[config.mk]
export PLATFORM = ihp-sg13g2
export DESIGN_NAME = spi_shift_unit_flat
export DESIGN_NICKNAME = d
export VERILOG_FILES = /design/src/rtl/spi_shift_unit_pkg.sv /design/src/rtl/spi_shift_unit_if.sv /design/src/rtl/spi_shift_unit_shift_step.sv /design/src/rtl/spi_shift_unit.sv /design/src/flat_wrapper.sv
export SDC_FILE = /design/constraint.sdc
export NUM_CORES = 1
export LEC_CHECK = 0
export BUFFER_PORTS_ARGS = -buffer_cell sg13g2_buf_1
export CORE_UTILIZATION = 55
export DETAILED_ROUTE_END_ITERATION = 6
export PLACE_DENSITY = 0.84
export SLEW_MARGIN = 5
export SYNTH_ARGS = -nofsm -noshare
export SYNTH_HDL_FRONTEND = slang
export SYNTH_SLANG_ARGS = --single-unit
[constraint.sdc]
create_clock -name i_clock -period 1.3 [get_ports i_clock]
set_input_delay 0.26 -clock i_clock [delete_from_list [all_inputs] [get_ports i_clock]]
set_output_delay 0.26 -clock i_clock [all_outputs]
set_load 0.05 [all_outputs]
[src/rtl/spi_shift_unit_pkg.sv]
// Shift-unit instruction set: op-code encoding shared by the SPI front end and the datapath.
package Isa;

    localparam int OP_W = 3;

    typedef enum logic [OP_W-1:0] {
        OP_SHL = 3'd0,
        OP_SHR = 3'd1,
        OP_SAR = 3'd2,
        OP_ROL = 3'd3,
        OP_ROR = 3'd4
    } ShiftOp;

    function automatic logic op_is_valid(input logic [OP_W-1:0] op);
        return op <= 3'(OP_ROR);
    endfunction

endpackage

[src/rtl/spi_shift_unit_if.sv]
// SPI bus bundle; the slave drives miso data plus an output enable that resolves the tri-state line.
interface Spi #(
    parameter int NSS_WIDTH = 1
);
    logic [NSS_WIDTH-1:0] nss;
    logic                 mosi;
    logic                 miso_d;
    logic                 miso_oe;
    wire                  miso;

    assign miso = miso_oe ? miso_d : 1'bz;

    modport SlaveSpi (
        input  nss,
        input  mosi,
        output miso_d,
        output miso_oe
    );

    modport MasterSpi (
        output nss,
        output mosi,
        input  miso,
        input  miso_oe
    );
endinterface

[src/rtl/spi_shift_unit_shift_step.sv]
// Single-position shift/rotate; bit_out is the bit that leaves the word this step.
module shift_step
    import Isa::*;
#(
    parameter int WIDTH = 8
) (
    input  logic [WIDTH-1:0] word,
    input  ShiftOp           op,
    output logic [WIDTH-1:0] next_word,
    output logic             bit_out
);
    always_comb begin
        next_word = word;
        bit_out   = 1'b0;
        case (op)
            OP_SHL: begin
                next_word = {word[WIDTH-2:0], 1'b0};
                bit_out   = word[WIDTH-1];
            end
            OP_SHR: begin
                next_word = {1'b0, word[WIDTH-1:1]};
                bit_out   = word[0];
            end
            OP_SAR: begin
                next_word = {word[WIDTH-1], word[WIDTH-1:1]};
                bit_out   = word[0];
            end
            OP_ROL: begin
                next_word = {word[WIDTH-2:0], word[WIDTH-1]};
                bit_out   = word[WIDTH-1];
            end
            OP_ROR: begin
                next_word = {word[0], word[WIDTH-1:1]};
                bit_out   = word[0];
            end
            default: ;
        endcase
    end
endmodule

[src/rtl/spi_shift_unit.sv]
// SPI slave that receives a shift request, iterates it one bit per cycle, and returns
// result/carry/zero/error after a master acknowledge.
module spi_shift_unit
    import Isa::*;
#(
    parameter int DATA_WIDTH = 8,
    parameter int NSS_INDEX  = 0
) (
    input  logic i_clock,
    input  logic i_reset,
    Spi.SlaveSpi spi,
    output logic o_busy
);
    localparam int SHAMT_W = $clog2(DATA_WIDTH);
    localparam int REQ_W   = OP_W + DATA_WIDTH + SHAMT_W;
    localparam int RSP_W   = DATA_WIDTH + 3;
    localparam int CNT_W   = $clog2(REQ_W);

    typedef enum logic [2:0] {
        IDLE,
        RECEIVE,
        COMPUTE,
        READY,
        SEND
    } state_t;

    state_t                  state_reg, state_next;
    logic [CNT_W-1:0]        cnt_reg, cnt_next;
    logic [REQ_W-1:0]        req_reg, req_next;
    logic [DATA_WIDTH-1:0]   work_reg, work_next;
    logic [RSP_W-1:0]        rsp_reg, rsp_next;
    logic                    miso_d;

    logic                    sel;
    logic [OP_W-1:0]         req_op;
    logic [DATA_WIDTH-1:0]   operand;
    logic [SHAMT_W-1:0]      shamt;
    logic [DATA_WIDTH-1:0]   step_word;
    logic                    step_bit;
    logic [DATA_WIDTH-1:0]   result_val;
    logic                    carry_val;

    assign sel     = ~spi.nss[NSS_INDEX];
    assign req_op  = req_reg[OP_W-1:0];
    assign operand = req_reg[OP_W +: DATA_WIDTH];
    assign shamt   = req_reg[OP_W+DATA_WIDTH +: SHAMT_W];

    shift_step #(
        .WIDTH(DATA_WIDTH)
    ) u_step (
        .word      (work_reg),
        .op        (ShiftOp'(req_op)),
        .next_word (step_word),
        .bit_out   (step_bit)
    );

    // Step 0 only loads the operand, so a zero shift yields the operand with no carry.
    assign result_val = (cnt_reg == '0) ? operand : step_word;
    assign carry_val  = (cnt_reg == '0) ? 1'b0 : step_bit;

    always_ff @(posedge i_clock or negedge i_reset) begin
        if (!i_reset) begin
            state_reg <= IDLE;
            cnt_reg   <= '0;
            req_reg   <= '0;
            work_reg  <= '0;
            rsp_reg   <= '0;
        end else begin
            state_reg <= state_next;
            cnt_reg   <= cnt_next;
            req_reg   <= req_next;
            work_reg  <= work_next;
            rsp_reg   <= rsp_next;
        end
    end

    always_comb begin
        state_next = state_reg;
        cnt_next   = cnt_reg;
        req_next   = req_reg;
        work_next  = work_reg;
        rsp_next   = rsp_reg;
        miso_d     = 1'b0;
        case (state_reg)
            IDLE: begin
                if (sel && spi.mosi) begin
                    state_next = RECEIVE;
                    cnt_next   = '0;
                end
            end
            RECEIVE: begin
                if (!sel) begin
                    state_next = IDLE;
                    cnt_next   = '0;
                    req_next   = '0;
                end else begin
                    req_next = {spi.mosi, req_reg[REQ_W-1:1]};
                    if (cnt_reg == CNT_W'(REQ_W - 1)) begin
                        state_next = COMPUTE;
                        cnt_next   = '0;
                    end else begin
                        cnt_next = cnt_reg + 1'b1;
                    end
                end
            end
            COMPUTE: begin
                work_next = result_val;
                cnt_next  = cnt_reg + 1'b1;
                if (!op_is_valid(req_op)) begin
                    rsp_next   = {1'b1, 1'b1, 1'b0, {DATA_WIDTH{1'b0}}};
                    state_next = READY;
                    cnt_next   = '0;
                end else if (cnt_reg == CNT_W'(shamt)) begin
                    rsp_next   = {1'b0, (result_val == '0), carry_val, result_val};
                    state_next = READY;
                    cnt_next   = '0;
                end
            end
            READY: begin
                miso_d = 1'b1;
                if (sel && spi.mosi) begin
                    state_next = SEND;
                    cnt_next   = '0;
                end
            end
            SEND: begin
                miso_d = rsp_reg[0];
                if (!sel) begin
                    state_next = IDLE;
                    cnt_next   = '0;
                    rsp_next   = '0;
                end else begin
                    rsp_next = rsp_reg >> 1;
                    if (cnt_reg == CNT_W'(RSP_W - 1)) begin
                        state_next = IDLE;
                        cnt_next   = '0;
                    end else begin
                        cnt_next = cnt_reg + 1'b1;
                    end
                end
            end
            default: state_next = IDLE;
        endcase
    end

    assign spi.miso_d  = miso_d;
    assign spi.miso_oe = sel;
    assign o_busy      = (state_reg != IDLE);
endmodule

[src/flat_wrapper.sv]
// flat-port wrapper written by rule: the top's interface ports become plain ports
module spi_shift_unit_flat import Isa::*;
#(
    parameter int DATA_WIDTH = 8,
    parameter int NSS_INDEX  = 0
)
  (i_clock, i_reset, o_busy, spi_nss, spi_mosi, spi_miso_d, spi_miso_oe);
  Spi #(.NSS_WIDTH(2)) spi_i ();
  input  logic i_clock;
  input  logic i_reset;
  output logic o_busy;
  input wire logic [$bits(spi_i.nss)-1:0] spi_nss;
  input wire logic [$bits(spi_i.mosi)-1:0] spi_mosi;
  output wire logic [$bits(spi_i.miso_d)-1:0] spi_miso_d;
  output wire logic [$bits(spi_i.miso_oe)-1:0] spi_miso_oe;
  assign spi_i.nss = spi_nss;
  assign spi_i.mosi = spi_mosi;
  assign spi_miso_d = spi_i.miso_d;
  assign spi_miso_oe = spi_i.miso_oe;
  spi_shift_unit #(.DATA_WIDTH(DATA_WIDTH), .NSS_INDEX(NSS_INDEX)) u_core (.i_clock(i_clock), .i_reset(i_reset), .spi(spi_i), .o_busy(o_busy));
endmodule
[ihp-sg13g2_excerpts/config.mk]
# From ihp-sg13g2/config.mk (excerpt)
# The design's config.mk overrides what is set with ?=.
export DONT_USE_CELLS += \
sg13g2_lgcp_1 \
sg13g2_sighold \
sg13g2_slgcp_1 \
sg13g2_dfrbp_2
export MIN_ROUTING_LAYER    ?= Metal2
export MAX_ROUTING_LAYER    ?= Metal5
[ihp-sg13g2_excerpts/tech.lef]
# From ihp-sg13g2/lef/sg13g2_tech.lef (excerpt)
LAYER Metal1
  TYPE ROUTING ;
  DIRECTION HORIZONTAL ;
  PITCH 0.42 ;
  WIDTH 0.16 ;
END Metal1
LAYER Metal2
  TYPE ROUTING ;
  DIRECTION VERTICAL ;
  PITCH 0.48 ;
  WIDTH 0.20 ;
END Metal2
LAYER Metal3
  TYPE ROUTING ;
  DIRECTION HORIZONTAL ;
  PITCH 0.42 ;
  WIDTH 0.20 ;
END Metal3
LAYER Metal4
  TYPE ROUTING ;
  DIRECTION VERTICAL ;
  PITCH 0.48 ;
  WIDTH 0.20 ;
END Metal4
LAYER Metal5
  TYPE ROUTING ;
  DIRECTION HORIZONTAL ;
  PITCH 0.42 ;
  WIDTH 0.20 ;
END Metal5
# From ihp-sg13g2/lef/sg13g2_stdcell.lef (excerpt)
SITE CoreSite
  CLASS CORE ;
  SIZE 0.48 BY 3.78 ;
END CoreSite
[ihp-sg13g2_excerpts/setRC.tcl]
# From ihp-sg13g2/setRC.tcl (excerpt)
# Resistance in kohm and capacitance in pF, per um of wire. Final timing uses extracted values instead.
set_layer_rc -layer Metal2 -resistance 2.53519E-03 -capacitance 1.69121E-04
set_layer_rc -layer Metal3 -resistance 1.54329E-03 -capacitance 1.82832E-04
set_layer_rc -layer Metal4 -resistance 6.31424E-04 -capacitance 1.66454E-04
set_layer_rc -layer Metal5 -resistance 6.84051E-04 -capacitance 8.57431E-05
set_wire_rc -signal -resistance 2.07259E-03 -capacitance 1.73072E-04
set_wire_rc -clock -resistance 2.48603E-03 -capacitance 1.44812E-04
[ihp-sg13g2_excerpts/cells.lib]
/* An excerpt, not the whole library; the values are those that the flow read. It holds, for a
   selection of cell families, the type with the most instances after synthesis of the first run. It
   also covers part of the worst setup path after synthesis of the first run. Some of that path's
   arcs have their delay table, with only the index points near the path's slews and loads. Of an
   arc's conditions, only those that set its delay on the path are kept. Further tables are
   examples, with their first few index points only. Everything else is left out. */
/* ihp-sg13g2/lib/sg13g2_stdcell_typ_1p20V_25C.lib */
library (sg13g2_stdcell_typ_1p20V_25C) {
  delay_model : table_lookup;
  capacitive_load_unit (1,pf);
  leakage_power_unit : "1pW";
  time_unit : "1ns";
  voltage_unit : "1V";
  nom_temperature : 25;
  nom_voltage : 1.2;
  operating_conditions (sg13g2_stdcell_typ_1p20V_25C) {
    process : 1;
    temperature : 25;
    voltage : 1.2;
  }
  lu_table_template (TIMING_DELAY_7x7ds1) {
    variable_1 : input_net_transition;
    variable_2 : total_output_net_capacitance;
  }
  power_lut_template (passive_POWER_7x1ds1) {
    variable_1 : input_transition_time;
  }
  cell (sg13g2_a221oi_1) {
    area : 14.5152;
    pin (Y) {
      direction : "output";
      function : "!((A1*A2)+(B1*B2)+C1)";
      timing () {
        related_pin : "B1";
        timing_sense : negative_unate;
        timing_type : combinational;
        when : "(A1 * !A2 * B2 * !C1)";
        cell_rise (TIMING_DELAY_7x7ds1) {
          index_1 ("0.0186, 0.0966");
          index_2 ("0.001, 0.0234");
          values ( \
            "0.0954356, 0.296232", \
            "0.122105, 0.32595" \
          );
        }
      }
    }
    pin (A1) {
      direction : "input";
      capacitance : 0.00296655;
    }
    pin (A2) {
      direction : "input";
      capacitance : 0.00300247;
    }
    pin (B1) {
      direction : "input";
      capacitance : 0.00292453;
    }
    pin (B2) {
      direction : "input";
      capacitance : 0.00302059;
    }
    pin (C1) {
      direction : "input";
      capacitance : 0.0028559;
    }
  }
  cell (sg13g2_dfrbpq_1) {
    area : 48.9888;
    cell_leakage_power : 510.516;
    pin (Q) {
      direction : "output";
      function : "IQ";
    }
    pin (CLK) {
      direction : "input";
      capacitance : 0.00276968;
      internal_power () {
        rise_power (passive_POWER_7x1ds1) {
          index_1 ("0.0186, 0.0966");
          values ( \
            "0.0110468, 0.0106605" \
          );
        }
      }
    }
    pin (D) {
      direction : "input";
      capacitance : 0.00141962;
    }
    pin (RESET_B) {
      direction : "input";
      capacitance : 0.00508666;
    }
    ff (IQ,IQN) {
      clear : "RESET_B'";
      clocked_on : "CLK";
      next_state : "D";
    }
  }
  cell (sg13g2_mux2_1) {
    area : 18.144;
    cell_leakage_power : 246.339;
    pin (X) {
      direction : "output";
      function : "(!S*A0)+(S*A1)";
      timing () {
        related_pin : "S";
        timing_sense : negative_unate;
        timing_type : combinational;
        when : "(A0 * !A1)";
        cell_fall (TIMING_DELAY_7x7ds1) {
          index_1 ("0.174, 0.3294");
          index_2 ("0.001, 0.0234");
          values ( \
            "0.193266, 0.259153", \
            "0.223782, 0.289763" \
          );
        }
      }
    }
    pin (A0) {
      direction : "input";
      capacitance : 0.00278055;
    }
    pin (A1) {
      direction : "input";
      capacitance : 0.00288461;
    }
    pin (S) {
      direction : "input";
      capacitance : 0.00505031;
    }
  }
  cell (sg13g2_nand2_1) {
    area : 7.2576;
    cell_leakage_power : 81.2456;
    pin (Y) {
      direction : "output";
      function : "!(A*B)";
    }
    pin (A) {
      direction : "input";
      capacitance : 0.00288593;
    }
    pin (B) {
      direction : "input";
      capacitance : 0.00297812;
    }
  }
  cell (sg13g2_nor2_1) {
    area : 7.2576;
    cell_leakage_power : 82.9235;
    pin (Y) {
      direction : "output";
      function : "!(A+B)";
    }
    pin (A) {
      direction : "input";
      capacitance : 0.00304068;
    }
    pin (B) {
      direction : "input";
      capacitance : 0.00291906;
    }
  }
  cell (sg13g2_o21ai_1) {
    area : 9.072;
    cell_leakage_power : 126.64;
    pin (Y) {
      direction : "output";
      function : "!((A1+A2)*B1)";
    }
    pin (A1) {
      direction : "input";
      capacitance : 0.00337155;
    }
    pin (A2) {
      direction : "input";
      capacitance : 0.0033406;
    }
    pin (B1) {
      direction : "input";
      capacitance : 0.00320963;
    }
  }
  cell (sg13g2_or3_1) {
    area : 12.7008;
    pin (X) {
      direction : "output";
      function : "(A+B+C)";
      timing () {
        related_pin : "B";
        timing_sense : positive_unate;
        timing_type : combinational;
        cell_fall (TIMING_DELAY_7x7ds1) {
          index_1 ("0.0186, 0.0966");
          index_2 ("0.001, 0.0234");
          values ( \
            "0.128107, 0.203094", \
            "0.156272, 0.231527" \
          );
        }
      }
    }
    pin (A) {
      direction : "input";
      capacitance : 0.00259423;
    }
    pin (B) {
      direction : "input";
      capacitance : 0.00252763;
    }
    pin (C) {
      direction : "input";
      capacitance : 0.00240308;
    }
  }
  cell (sg13g2_xnor2_1) {
    area : 14.5152;
    pin (Y) {
      direction : "output";
      function : "!(A^B)";
      timing () {
        related_pin : "B";
        timing_sense : non_unate;
        timing_type : combinational;
        cell_rise (TIMING_DELAY_7x7ds1) {
          index_1 ("0.0966, 0.174");
          index_2 ("0.001, 0.0234, 0.039");
          values ( \
            "0.0754391, 0.216223, 0.306536", \
            "0.0931871, 0.250497, 0.341779" \
          );
        }
      }
    }
    pin (A) {
      direction : "input";
      capacitance : 0.00562179;
    }
    pin (B) {
      direction : "input";
      capacitance : 0.00508831;
    }
  }
}
# Yosys cells after proc, flatten, opt, wreduce, memory -nomap -nowiden
# Cells that the tools add are included.
[totals]
out_inout_bits = 3
register_bits = 40
in_bits = 5
[classes]
n_mux = 27
n_lt_le_gt_ge = 1
add_sub_neg = 1
bitwise = 1
reduce_logical = 14
n_eq_ne = 17
[op_table]
columns = ["cell", "n"]
rows = [
  ["one-hot mux 8 bit (5 select lines)", 1],
  ["two-way mux 4 bit", 7],
  ["two-way mux 3 bit", 8],
  ["two-way mux 11 bit", 2],
  ["one-hot mux 11 bit (2 select lines)", 1],
  ["one-hot mux 4 bit (4 select lines)", 1],
  ["one-hot mux 3 bit (5 select lines)", 1],
  ["two-way mux 14 bit", 1],
  ["== test 3 x 2 -> 1 bit, second input constant", 4],
  ["two-way mux 10 bit", 1],
  ["== test 4 bit, second input constant", 2],
  ["zero test 8 bit", 1],
  ["two-way mux 8 bit", 1],
  ["== test 3 x 1 -> 1 bit, second input constant", 2],
  ["== test 3 bit, second input constant", 2],
  ["zero test 3 bit", 2],
  ["inequality test 2 x 1 -> 1 bit, second input constant", 3],
  ["inequality test 3 x 2 -> 1 bit, second input constant", 2],
  ["AND reduction 5 bit", 1],
  ["adder 4 x 1 -> 4 bit, second input constant", 1],
  ["== test 4 x 3 -> 1 bit", 1],
  ["zero test 4 bit", 1],
  ["one-hot mux 1 bit (2 select lines)", 2],
  ["AND reduction 2 bit", 2],
  ["other kinds (10)", 11],
]

# Depth between registers and ports, before layout
# Gate-level depths: netlist of the first run.
[logic_depth]
word_depth = 7
depth_mapped = 8

# Modules after synthesis
# A second synthesis of the first run with hierarchy kept.
[unflattened]
cells_unflattened = 270
area_unflattened_um2 = 4612.1
[modules_own_cells]
columns = ["module", "cells_each", "n_inst", "area_per_inst_um2"]
rows = [
  ["spi_shift_unit", 226, 1, 4011.6],
  ["shift_step", 44, 1, 600.5],
]

# Worst setup path after synthesis of the first run
# No wires, ideal clock.
[synth_timing]
path_type = "register -> register"
from = "reg u_core.req_reg[1]"
to = "reg u_core.rsp_reg[9]"
stages_incl_launch_ff = 7
path_buffers = 0
required_time_ns = 1.183
setup_time_ns = 0.117
path_slack_ns = 0.043
arrival_time_ns = 1.140
cell_sequence = "dfrbpq_1 xnor2_1 mux2_1 mux2_1 or3_1 a221oi_1 a21o_1"
[synth_between]
elab_chain_len = 7
word_cells_on_any_way = 14
classes_between = "1 x order compare; 5 x eq/ne; 5 x mux; 3 x reduce/logical"
[synth_lines]
columns = ["element", "line", "source"]
rows = [
  ["from (decl)", "spi_shift_unit.sv:29", "logic [REQ_W-1:0] req_reg, req_next;"],
  ["from (signal assigned)", "spi_shift_unit.sv:71", "req_reg <= req_next;"],
  ["== test 3 bit, or another cell as far along", "spi_shift_unit_shift_step.sv:15", "case (op)"],
  ["one-hot mux 8 bit (5 select lines)", "spi_shift_unit_shift_step.sv:15", ""],
  ["two-way mux 8 bit", "spi_shift_unit.sv:58", "assign result_val = (cnt_reg == '0) ? operand : step_word;"],
  ["zero test 8 bit", "spi_shift_unit.sv:114", "rsp_next = {1'b0, (result_val == '0), carry_val, result_val};"],
  ["two-way mux 11 bit", "spi_shift_unit.sv:113", "end else if (cnt_reg == CNT_W'(shamt)) begin"],
  ["two-way mux 11 bit", "spi_shift_unit.sv:109", "if (!op_is_valid(req_op)) begin"],
  ["one-hot mux 11 bit (2 select lines)", "spi_shift_unit.sv:84", "case (state_reg)"],
  ["to (signal assigned)", "spi_shift_unit.sv:73", "rsp_reg <= rsp_next;"],
  ["to (decl)", "spi_shift_unit.sv:31", "logic [RSP_W-1:0] rsp_reg, rsp_next;"],
]
# Parallel ways exist; a longest one is shown, timed or not. The select of a mux whose other input is x is not followed.
# A chain may end at the register's enable or synchronous reset.

# Worst setup path after layout of the first run
# Same ends and word-level chain as after synthesis.

# The excerpt's cells in the synthesized netlist of the first run
[synth_cell_usage]
columns = ["cell", "n", "total_area_um2"]
rows = [
  ["nand2_1", 42, 304.8],
  ["dfrbpq_1", 40, 1959.6],
  ["o21ai_1", 33, 299.4],
  ["mux2_1", 20, 362.9],
  ["nor2_1", 18, 130.6],
  ["a221oi_1", 6, 87.1],
  ["xnor2_1", 4, 58.1],
  ["or3_1", 2, 25.4],
  ["other types (20)", 113, 1086.2],
  ["all cells", 278, 4314.0],
]

# Worst setup path after synthesis of the first run, arc by arc
# No wires, ideal clock.
[synth_path_start]
path_type = "register -> register"
launch_clock_arrival_ns = 0.0000
[synth_path_arcs]
columns = ["cell", "arc", "edge_in_out", "input_transition_ns", "fanout", "load_cap_pF", "cell_delay_ns"]
rows = [
  ["dfrbpq_1", "CLK->Q", "rise->rise", 0.0000, 6, 0.0246, 0.2158],
  ["xnor2_1", "B->Y", "rise->rise", 0.1080, 5, 0.0230, 0.2186],
  ["mux2_1", "S->X", "rise->fall", 0.2198, 1, 0.0028, 0.2077],
  ["mux2_1", "A1->X", "fall->fall", 0.0357, 2, 0.0053, 0.1185],
  ["or3_1", "B->X", "fall->fall", 0.0421, 1, 0.0029, 0.1431],
  ["a221oi_1", "B1->Y", "fall->rise", 0.0344, 1, 0.0027, 0.1162],
  ["a21o_1", "A1->X", "rise->rise", 0.1045, 1, 0.0014, 0.1205],
]
[synth_path_end]
arrival_time_ns = 1.1403
required_time_ns = 1.1830
path_slack_ns = 0.0426

==> tab_implementation.tex, run 1 <==
\begin{tabular}{lr}
\hline
Metric & Value \\
\hline
\multicolumn{2}{l}{\textbf{Outcome}} \\
Status & finished, final reports clean \\
\multicolumn{2}{l}{\textbf{Yosys}} \\
Top-area cell type share of the netlist area & 45.4\% \\
Synth warnings & 1 \\
Number of instances in the synthesized netlist & 278 \\
Main area contributors after synthesis & sg13g2\_dfrbpq\_1 45\%, sg13g2\_mux2\_1 8.4\%, sg13g2\_nand2\_1 7.1\%, sg13g2\_o21ai\_1 6.9\%, sg13g2\_a22oi\_1 4.3\% \\
Synthesized area divided by synthesized cell count & 15.5 um\^{}2 \\
Cell taking the most area after synthesis & sg13g2\_dfrbpq\_1 \\
Post-synthesis sequential area ratio & 45.4\% \\
Distinct cells, synth & 28 \\
Net count of the mapped netlist & 283 \\
Post-synthesis register bit count & 40 \\
Cell Area, Synth & 4310 um\^{}2 \\
\multicolumn{2}{l}{\textbf{Clock tree}} \\
Number of sinks handled by clock tree synthesis & 40 \\
Cts bufs inserted & 9 \\
Clock transition at the registers of the reported paths & 0.04 ns \\
Maximum clock insertion buffer count & 2 \\
TritonCTS clock tree & built \\
Hold buffer count at cts & 0 \\
Htree depth & 3 \\
Root cell of the clock tree & sg13g2\_buf\_4 \\
Clock insertion delay at the later pin of the skew report & 0.22 ns \\
\multicolumn{2}{l}{\textbf{Cells and area}} \\
Footprint of the multi-input gates & 2180 um\^{}2 \\
Most common library cell in the layout ignoring fill and taps & sg13g2\_buf\_1 \\
Flip-flop count of the largest register, all copies and words added & 14 \\
Layout Area Growth over Synthesis & 17.0\% \\
Most frequent cells in the layout & 49 x sg13g2\_buf\_1, 38 x sg13g2\_nand2\_1, 37 x sg13g2\_dfrbpq\_1 \\
Share of layout cells above drive strength 1 & 13.8\% \\
Total number of nets in the final design & 348 \\
N\_diodes & 0 \\
Area of all sequential standard cells & 1970 um\^{}2 \\
Final-layout fill cell count & 370 \\
Core Util, Final & 66.1\% \\
Layout Cells excl Fill & 341 \\
\multicolumn{2}{l}{\textbf{Floorplan}} \\
Placeable Area & 7640 um\^{}2 \\
Die width & 124 um \\
Number of rows in the core area & 23 \\
Total Die Area & 15,300 um\^{}2 \\
Starting density of the core & 56.5\% \\
\# Taps & 0 \\
I/O pins & 8 \\
Floorplan die height & 124 um \\
\multicolumn{2}{l}{\textbf{STA}} \\
Hold Fails Final Rpt & 0 \\
Unrepaired setup endpoints after global routing & yes \\
Final setup viols & 0 \\
Crit path setup slack, layout & 0.0339 ns \\
Max Clock Skew & 0.00466 ns \\
Max-fanout violation count & 0 \\
Final period utilization & 97.4\% \\
Final slew viol count & 0 \\
Slew at the pin closest to its max-slew limit & 0.228 ns \\
Setup TNS & 0 ns \\
Max Freq & 790 MHz \\
Worst slew margin & 90.9\% \\
Post-layout minimum cycle time & 1.27 ns \\
\multicolumn{2}{l}{\textbf{Power}} \\
Pwr per Cell Area & 991 nW/um\^{}2 \\
Total power draw & 5.00 mW \\
Clk network pwr share & 10.1\% \\
Net switching component of the power & 1.57 mW \\
Part of the total power dissipated in combinational logic & 42.3\% \\
Net switching fraction of the power & 31.4\% \\
Static Leak & 192 nW \\
Cell internal power dissipation & 3.43 mW \\
Proportion of power drawn by flip-flops and latches & 47.7\% \\
Worst-case vdd ir drop & 0.0168 V \\
\multicolumn{2}{l}{\textbf{Global routing}} \\
Antenna violations before repair & 0 \\
Global-route usage over all layers & 6.83\% \\
Remaining global-route overflow & 0 \\
First-pass GRT wire length & 12.1 mm \\
Pin count of the biggest net entering global routing & 9 \\
Via count of the first global-routing pass & 2,103 \\
\multicolumn{2}{l}{\textbf{Detailed routing}} \\
Routed Wire Length & 7.54 mm \\
Routed length on Metal2 & 3.87 mm \\
Count of antenna-violating nets left after detailed routing & 0 \\
Detailed Routing Iterations Pass 1 & 4 \\
Metal4 layer wire length in the routed design & 432 um \\
Routed length per instance & 22.1 um \\
Via/cell ratio & 6.50 \\
Post-route DRC violation count & 0 \\
Amount of wire on Metal3 after detailed routing & 3.23 mm \\
Initial DRC Count & 171 \\
Via count & 2,215 \\
\multicolumn{2}{l}{\textbf{Place}} \\
Placed wire-length estimate after detailed placement & 5.67 mm \\
Buffers added on ports & 6 \\
Worst slack, placed & -0.0304 ns \\
Count of placed standard cells including taps & 322 \\
Routability congestion estimate & 0.488 \\
\multicolumn{2}{l}{\textbf{Run}} \\
Maximum Capacitance Violations & 0 \\
\multicolumn{2}{l}{\textbf{Worst setup path}} \\
Required time of the critical path & 1.40 ns \\
CP Max Fanout & 5 \\
Critical path arrival & 1.37 ns \\
Critical Setup Path Class & register to register \\
Kind of capture point of the worst setup path & register \\
R2R cell count & 8 \\
CP Launch Type & register \\
\multicolumn{2}{l}{\textbf{Hold path}} \\
Worst hold-check path type & input port to register \\
Worst Hold Path Cells & 3 \\
\hline
\end{tabular}
-- logic make-up after synthesis --
| kind of cell | synth area share, % |
|---|---|
| muxes | 8.41 |
| DFF | 45.4 |
| and+or+nand+nor | 20.0 |
| AOI/OAI and AO/OA | 18.3 |
| xor gates and xnor gates | 2.69 |
| buffers and inverters | 5.17 |
-- synthesized netlist by cell type --
cell	instances
sg13g2_a22oi_1	17
sg13g2_nor4_1	2
sg13g2_xnor2_1	4
sg13g2_inv_1	17
sg13g2_buf_4	1
sg13g2_nor4_2	2
sg13g2_xor2_1	4
sg13g2_or2_1	1
sg13g2_nor3_1	8
sg13g2_and2_1	3
sg13g2_nor3_2	1
sg13g2_mux2_1	20
sg13g2_o21ai_1	33
sg13g2_or3_1	2
sg13g2_nor2b_1	6
sg13g2_nor2_1	18
sg13g2_a221oi_1	6
sg13g2_nand3b_1	2
sg13g2_nand4_1	1
sg13g2_a21o_1	8
sg13g2_nor2_2	1
sg13g2_nand2_1	42
sg13g2_buf_1	6
sg13g2_nand2b_1	9
sg13g2_dfrbpq_1	40
sg13g2_nand3_1	3
sg13g2_a21oi_1	13
sg13g2_buf_2	8
-- cell type report --
type	instances	share of cell area, %
Timing Repair Buffer	69	13.4
Sequential cell	40	38.9
Inverter	17	1.83
Clock buffer	9	2.59
Multi-Input combinational cell	206	43.2
-- stage by stage --
stage	area, um^2	hold slack, ns
CTS	4830	0.251
floorplan	4310	0.262
global route	5050	0.254
global placement	4680	0.273
detailed placement	4680	0.277
finish	5050	0.257
-- power groups by stage --
stage	sequential [mW]	combinational, mW	clock, mW
after floorplan	2.32	1.34	0
after global placement	2.39	1.76	0
after detailed placement	2.40	1.83	0
after CTS	2.37	1.86	0.522
after global routing	2.42	2.32	0.570
final	2.38	2.11	0.504
-- final timing paths --
check,start,endpoint,slack (ns)
hold reg to reg,u_core.rsp_reg[6],u_core.rsp_reg[6],0.29
max in group asynchronous,i_reset,u_core.rsp_reg[3],0.55
hold / removal,spi_mosi,u_core.req_reg[13],0.26
setup reg to reg,u_core.req_reg[1],u_core.rsp_reg[9],0.03
min in group asynchronous,i_reset,u_core.req_reg[11],0.37
setup / recovery,u_core.req_reg[1],u_core.rsp_reg[9],0.03
-- timing repair --
| item | 4_1_cts | 5_1_grt |
|---|---|---|
| setup buffers | 1 | 9 |
| setup endpoints to repair | 3 | 17 |
| gates resized for setup | 2 | 26 |
| pin swaps | 1 | 13 |
-- per-layer routing --
metal | vias to the layer above | part of all wire (%) | global-route usage, %
Metal2 | 1009 | 51 | 17.4
Metal4 | 2 | 5.7 | 0.276
Metal3 | 73 | 43 | 10.6
Metal1 | 1131 | - | -
Metal5 | - | 0.12 | 0
-- critical path, stage by stage, from the launching register on --
cell and delay (ns):
sg13g2_dfrbpq_2 0.20, sg13g2_xnor2_1 0.11, sg13g2_buf_8 0.11, sg13g2_buf_1 0.07, sg13g2_mux2_1 0.16, sg13g2_a21oi_1 0.14
sg13g2_a22oi_1 0.13, sg13g2_nor4_2 0.11, sg13g2_a21o_1 0.13
Note: power is estimated with default switching activity, not from simulation.
==> run 2, diff against run 1 <==
--- a/config.mk
+++ b/config.mk
@@ -7,8 +7,10 @@
 export LEC_CHECK = 0
 export BUFFER_PORTS_ARGS = -buffer_cell sg13g2_buf_1
 export CORE_UTILIZATION = 55
+export CTS_CLUSTER_SIZE = 5
 export DETAILED_ROUTE_END_ITERATION = 6
-export PLACE_DENSITY = 0.84
+export PLACE_DENSITY = 0.77
+export SETUP_SLACK_MARGIN = 0.4
 export SLEW_MARGIN = 5
 export SYNTH_ARGS = -nofsm -noshare
 export SYNTH_HDL_FRONTEND = slang
==> run 2 against run 1 <==
Worst hold slack improved by 0.021 ns. Critical path depth decreased by 1. Combinational power increased by 15%. Via count increased by 2.2%. Clock skew increased by 0.0021 ns. Flip-flop and latch count unchanged. Worst setup slack got worse by 0.0023 ns. Routed wire length increased by 10%. Sequential power about the same. Register-to-register slack about the same. Critical path type unchanged.
==> tab_implementation.tex, run 2 (synthesis results as in run 1) <==
\begin{tabular}{lr}
\hline
Metric & Value \\
\hline
\multicolumn{2}{l}{\textbf{Outcome}} \\
Status & finished, final reports clean \\
\multicolumn{2}{l}{\textbf{Place}} \\
Placed Area & 4700 um\^{}2 \\
Worst slack, placed & -0.00309 ns \\
Routability congestion estimate & 0.491 \\
Placed wire-length estimate after detailed placement & 5.73 mm \\
Buffers added on ports & 6 \\
Count of placed standard cells including taps & 313 \\
\multicolumn{2}{l}{\textbf{Global routing}} \\
Remaining global-route overflow & 0 \\
Antenna violations before repair & 0 \\
Via count of the first global-routing pass & 2,137 \\
First-pass GRT wire length & 12.8 mm \\
Pin count of the biggest net entering global routing & 9 \\
Global-route usage over all layers & 7.29\% \\
\multicolumn{2}{l}{\textbf{STA}} \\
Setup TNS & 0 ns \\
Worst slew margin & 92.0\% \\
Crit path setup slack, layout & 0.0316 ns \\
Final slew viol count & 0 \\
Final period utilization & 97.6\% \\
Max-fanout violation count & 0 \\
Hold Fails Final Rpt & 0 \\
Max Clock Skew & 0.00672 ns \\
Slew at the pin closest to its max-slew limit & 0.201 ns \\
Post-layout minimum cycle time & 1.27 ns \\
Unrepaired setup endpoints after global routing & yes \\
Max Freq & 788 MHz \\
Final setup viols & 0 \\
\multicolumn{2}{l}{\textbf{Floorplan}} \\
I/O pins & 8 \\
Floorplan die height & 124 um \\
Placeable Area & 7640 um\^{}2 \\
Die width & 124 um \\
Starting density of the core & 56.5\% \\
Total Die Area & 15,300 um\^{}2 \\
Number of rows in the core area & 23 \\
\# Taps & 0 \\
\multicolumn{2}{l}{\textbf{Worst setup path}} \\
Worst path cell trace & xnor2\_1 > buf\_2 > mux2\_1 > a21oi\_2 > a22oi\_1 > nor4\_1 > a21o\_1 \\
Required time of the critical path & 1.41 ns \\
Crit-path slowest cell & sg13g2\_dfrbpq\_2 \\
CP Launch Type & register \\
Delay of the slowest cell on the worst path & 0.20 ns \\
CP Max Fanout & 3 \\
Kind of capture point of the worst setup path & register \\
Critical Setup Path Class & register to register \\
Critical path arrival & 1.38 ns \\
\multicolumn{2}{l}{\textbf{Hold path}} \\
Worst hold-check path type & input port to register \\
\multicolumn{2}{l}{\textbf{Cells and area}} \\
Most frequent cells in the layout & 64 x sg13g2\_buf\_1, 40 x sg13g2\_nand2\_1, 33 x sg13g2\_o21ai\_1 \\
N\_diodes & 0 \\
Final std cell area, no fill & 5430 um\^{}2 \\
Layout Cells excl Fill & 368 \\
Most common library cell in the layout ignoring fill and taps & sg13g2\_buf\_1 \\
Core Util, Final & 71.1\% \\
Flip-flop count of the largest register, all copies and words added & 14 \\
Layout Area Growth over Synthesis & 25.8\% \\
Total number of nets in the final design & 368 \\
Share of layout cells above drive strength 1 & 22.8\% \\
\multicolumn{2}{l}{\textbf{Clock tree}} \\
Cts bufs inserted & 9 \\
Root cell of the clock tree & sg13g2\_buf\_4 \\
Hold buffer count at cts & 0 \\
Maximum clock insertion buffer count & 2 \\
Number of sinks handled by clock tree synthesis & 40 \\
Htree depth & 3 \\
TritonCTS clock tree & built \\
Clock transition at the registers of the reported paths & 0.04 ns \\
Clock insertion delay at the later pin of the skew report & 0.23 ns \\
\multicolumn{2}{l}{\textbf{Power}} \\
Pwr per Cell Area & 1000 nW/um\^{}2 \\
Static Leak & 170 nW \\
Worst-case vdd ir drop & 0.0119 V \\
\multicolumn{2}{l}{\textbf{Detailed routing}} \\
Detailed Routing Iterations Pass 1 & 4 \\
Routed length per instance & 22.6 um \\
Routed Wire Length & 8.30 mm \\
Count of antenna-violating nets left after detailed routing & 0 \\
Initial DRC Count & 140 \\
Via/cell ratio & 6.15 \\
Via count & 2,263 \\
Post-route DRC violation count & 0 \\
\multicolumn{2}{l}{\textbf{Run}} \\
Maximum Capacitance Violations & 0 \\
\hline
\end{tabular}
-- run 2: changes by cell type in the layout (fill, tap and decap cells not counted), moves of 6 or more --
cell / before / now
sg13g2_buf_4: 11 / 18
sg13g2_nor3_2: 1 / 7
sg13g2_buf_1: 49 / 64
sg13g2_nor3_1: 8 / 2
-- run 2: final timing paths --
| path | start | endpoint | slack (ns) | depth (start not counted) |
|---|---|---|---|---|
| worst max register to register | u_core.req_reg[0] | u_core.rsp_reg[9] | 0.03 | 7 |
| worst min-delay path | spi_mosi | u_core.req_reg[13] | 0.28 | 3 |
| max in group asynchronous | i_reset | u_core.work_reg[7] | 0.63 | 3 |
| min in group asynchronous | i_reset | u_core.req_reg[2] | 0.36 | 1 |
| worst min register to register | u_core.req_reg[8] | u_core.req_reg[8] | 0.29 | 2 |
| worst max-delay path | u_core.req_reg[0] | u_core.rsp_reg[9] | 0.03 | 7 |
-- run 2: per-layer routing --
| metal | track usage (%) | part of all wire [%] | wire length, um |
|---|---|---|---|
| Metal2 | 20.2 | 58 | 4780 |
| Metal3 | 10.2 | 37 | 3090 |
| Metal4 | 0.184 | 5.1 | 424 |
| Metal5 | 0 | 0 | 0 |
-- run 2: stage by stage --
step	power (mW)	hold WS, ns
floorplan	3.80	0.262
global placement	4.22	0.273
detailed placement	4.27	0.276
CTS	5.11	0.271
global route	5.77	0.263
finish	5.44	0.278
-- run 2: worst max-delay path, delay by kind of cell (launching register included) --
family / cells / cell delay, ns
flip-flops: 1 / 0.20
XOR/XNOR: 1 / 0.17
multiplexers: 1 / 0.17
AND/OR/NAND/NOR: 1 / 0.12
buffers and inverters: 1 / 0.14
AO/OA/AOI/OAI: 3 / 0.34
-- run 2: area by class of cell --
type	instances	area, um^2
multi-input combinational	206	2280
fill	373	2210
sequential	40	1970
timing repair buffer	89	898
clock buffer	16	181
inverter	17	98.0
-- run 2: timing repair --
action	CTS	global route
setup buffers	23	16
endpoints found under the setup margin	43	43
gates resized for setup	28	31
pin swaps	18	22
-- run 2: report_power, final --
group / switching [mW] / total [mW] / internal [mW]
combinational: 1.22 / 2.43 / 1.21
sequential: 0.211 / 2.41 / 2.20
clock: 0.289 / 0.603 / 0.314
==> run 3, diff against run 2 <==
==> constraint.sdc (replaced) <==
create_clock -name i_clock -period 1.3 [get_ports i_clock]
set_input_delay 0.26 -clock i_clock [delete_from_list [all_inputs] [get_ports i_clock]]
set_output_delay 0.26 -clock i_clock [all_outputs]
set_load 0.1 [all_outputs]
==> run 3 against run 2 <==
Flip-flop and latch count unchanged. Register-to-register slack is essentially flat. Via count is 1.1% higher. First-iteration DRC count decreased by 8.6%. Sequential share of layout area is 1.9 points lower. Clock-buffer cell count unchanged. Sequential power barely moved. Global-route usage up 0.32 points. Final cell count shrank 2.4%. Clock power is essentially flat. Largest power group unchanged. Highest routed layer unchanged.
==> tab_implementation.tex, run 3 (synthesis results as in run 1) <==
\begin{tabular}{lr}
\hline
Metric & Value \\
\hline
\multicolumn{2}{l}{\textbf{Clock tree}} \\
Cts bufs inserted & 9 \\
TritonCTS clock tree & built \\
Hold buffer count at cts & 0 \\
Maximum clock insertion buffer count & 2 \\
Number of sinks handled by clock tree synthesis & 40 \\
Htree depth & 3 \\
Clock insertion delay at the later pin of the skew report & 0.23 ns \\
Clock transition at the registers of the reported paths & 0.04 ns \\
Root cell of the clock tree & sg13g2\_buf\_4 \\
\multicolumn{2}{l}{\textbf{Detailed routing}} \\
Metal4 layer wire length in the routed design & 401 um \\
Count of antenna-violating nets left after detailed routing & 0 \\
Routed length on Metal2 & 4.80 mm \\
Post-route DRC violation count & 0 \\
Detailed Routing Iterations Pass 1 & 4 \\
Routed Wire Length & 8.55 mm \\
Via count & 2,289 \\
Routed length per instance & 23.8 um \\
Initial DRC Count & 128 \\
Via/cell ratio & 6.38 \\
Amount of wire on Metal3 after detailed routing & 3.35 mm \\
Highest metal used & Metal4 \\
\multicolumn{2}{l}{\textbf{Power}} \\
Pwr per Cell Area & 1050 nW/um\^{}2 \\
Net switching fraction of the power & 31.0\% \\
Worst-case vdd ir drop & 0.0174 V \\
Proportion of power drawn by flip-flops and latches & 40.2\% \\
Net switching component of the power & 1.87 mW \\
Total power draw & 6.01 mW \\
Static Leak & 166 nW \\
Cell internal power dissipation & 4.15 mW \\
Clk network pwr share & 10.0\% \\
Part of the total power dissipated in combinational logic & 49.7\% \\
\multicolumn{2}{l}{\textbf{STA}} \\
Crit path setup slack, layout & 0.0193 ns \\
Max-fanout violation count & 0 \\
Max Clock Skew & 0.00817 ns \\
Hold Fails Final Rpt & 0 \\
Unrepaired setup endpoints after global routing & yes \\
Final slew viol count & 0 \\
Setup TNS & 0 ns \\
Max Freq & 781 MHz \\
Post-layout minimum cycle time & 1.28 ns \\
Final period utilization & 98.5\% \\
Final setup viols & 0 \\
Slew at the pin closest to its max-slew limit & 0.231 ns \\
Worst slew margin & 90.8\% \\
\multicolumn{2}{l}{\textbf{Worst setup path}} \\
Critical path arrival & 1.38 ns \\
Kind of capture point of the worst setup path & register \\
Top cell by count, worst path & sg13g2\_buf\_2 \\
R2r setup slk & 0.02 ns \\
CP Launch Type & register \\
Delay of the slowest cell on the worst path & 0.22 ns \\
Required time of the critical path & 1.40 ns \\
R2R cell count & 9 \\
Worst flop-to-flop path endpoint & u\_core.rsp\_reg[4] \\
Startpoint of the worst-slack reg-to-reg timing path & u\_core.req\_reg[1] \\
Critical Setup Path Class & register to register \\
Crit-path slowest cell & sg13g2\_dfrbpq\_2 \\
Worst path cell trace & xnor2\_1 > buf\_2 > buf\_2 > and2\_1 > a221oi\_1 > a22oi\_1 > buf\_2 > a22oi\_1 > o21ai\_1 \\
CP Max Fanout & 6 \\
Cell family with the largest share of critical-path delay & compound AO/OA/AOI/OAI gates \\
CP Buf/Inv Count & 3 \\
\multicolumn{2}{l}{\textbf{Outcome}} \\
Status & finished, final reports clean \\
\multicolumn{2}{l}{\textbf{Floorplan}} \\
Total Die Area & 15,300 um\^{}2 \\
Number of rows in the core area & 23 \\
Die width & 124 um \\
I/O pins & 8 \\
Floorplan die height & 124 um \\
\# Taps & 0 \\
Placeable Area & 7640 um\^{}2 \\
Starting density of the core & 56.5\% \\
\multicolumn{2}{l}{\textbf{Cells and area}} \\
Layout Area Growth over Synthesis & 32.4\% \\
Most frequent cells in the layout & 48 x sg13g2\_buf\_1, 35 x sg13g2\_nand2\_1, 33 x sg13g2\_o21ai\_1, 33 x sg13g2\_dfrbpq\_1, 19 x sg13g2\_mux2\_1 \\
Share of layout cells above drive strength 1 & 25.6\% \\
Most common library cell in the layout ignoring fill and taps & sg13g2\_buf\_1 \\
Flip-flop count of the largest register, all copies and words added & 14 \\
Final std cell area, no fill & 5710 um\^{}2 \\
N\_diodes & 0 \\
Total number of nets in the final design & 359 \\
\multicolumn{2}{l}{\textbf{Place}} \\
Routability congestion estimate & 0.468 \\
Buffers added on ports & 6 \\
Worst slack, placed & 0.0250 ns \\
Placed Area & 4800 um\^{}2 \\
Placed wire-length estimate after detailed placement & 5.73 mm \\
\multicolumn{2}{l}{\textbf{Run}} \\
Maximum Capacitance Violations & 0 \\
\multicolumn{2}{l}{\textbf{Global routing}} \\
Remaining global-route overflow & 0 \\
Pin count of the biggest net entering global routing & 9 \\
First-pass GRT wire length & 13.2 mm \\
Antenna violations before repair & 0 \\
Via count of the first global-routing pass & 2,195 \\
Global-route usage over all layers & 7.61\% \\
\multicolumn{2}{l}{\textbf{Hold path}} \\
Worst Hold Path Cells & 3 \\
Hold worst-path end & u\_core.req\_reg[13] \\
Worst hold-check path type & input port to register \\
Startpoint of the most critical hold path & spi\_mosi \\
\hline
\end{tabular}
[run 3: how the worst max path moves through the flow]
stage	from	slack [ns]	end	cells past startpoint
2_1_floorplan	u_core.req_reg[1]	0.08	u_core.rsp_reg[9]	6
3_3_place_gp	u_core.req_reg[1]	0.03	u_core.rsp_reg[9]	6
3_5_place_dp	u_core.req_reg[1]	0.03	u_core.rsp_reg[9]	6
4_1_cts	u_core.req_reg[1]	0.05	u_core.rsp_reg[9]	7
5_1_grt	u_core.req_reg[1]	-0.08	u_core.rsp_reg[9]	7
6_report	u_core.req_reg[1]	0.02	u_core.rsp_reg[4]	9
[run 3: final cells by class]
class	count	area (um^2)
Multi-Input combinational cell	206	2290
Sequential cell	40	1970
Fill cell	330	1920
Timing Repair Buffer	80	1170
Clock buffer	16	181
Inverter	17	105
[run 3: power groups by stage]
stage / Clock, mW / Combinational (mW) / Sequential, mW
floorplan: 0 / 1.55 / 2.33
global placement: 0 / 1.92 / 2.41
detailed placement: 0 / 1.97 / 2.42
CTS: 0.628 / 2.27 / 2.41
global route: 0.679 / 3.22 / 2.45
finish: 0.604 / 2.99 / 2.42
[run 3: stage by stage]
stage	std cells	utilization [%]	hold WS (ns)
2_1_floorplan	278	-	0.262
3_3_place_gp	318	62.8	0.274
3_5_place_dp	318	62.8	0.278
4_1_cts	351	69.2	0.258
5_1_grt	359	74.8	0.264
6_report	359	74.8	0.262
[run 3: worst register-to-register path, delay by kind of cell (launching register included)]
kind / cells / stage delay [ns]
flip-flops: 1 / 0.22
AND/OR/NAND/NOR: 1 / 0.10
XOR/XNOR: 1 / 0.10
buffers and inverters: 3 / 0.34
AO/OA/AOI/OAI: 4 / 0.39
[run 3: per-layer routing]
metal | global-route usage, % | vias to the layer above
Metal5 | 0 | -
Metal4 | 0.123 | 0
Metal3 | 10.8 | 73
Metal2 | 20.9 | 1052
Metal1 | - | 1164
[run 3: repair_timing]
item	CTS	global route
endpoints found under the setup margin	42	43
pin swaps	16	7
setup buffers	17	8
resized for setup	37	40
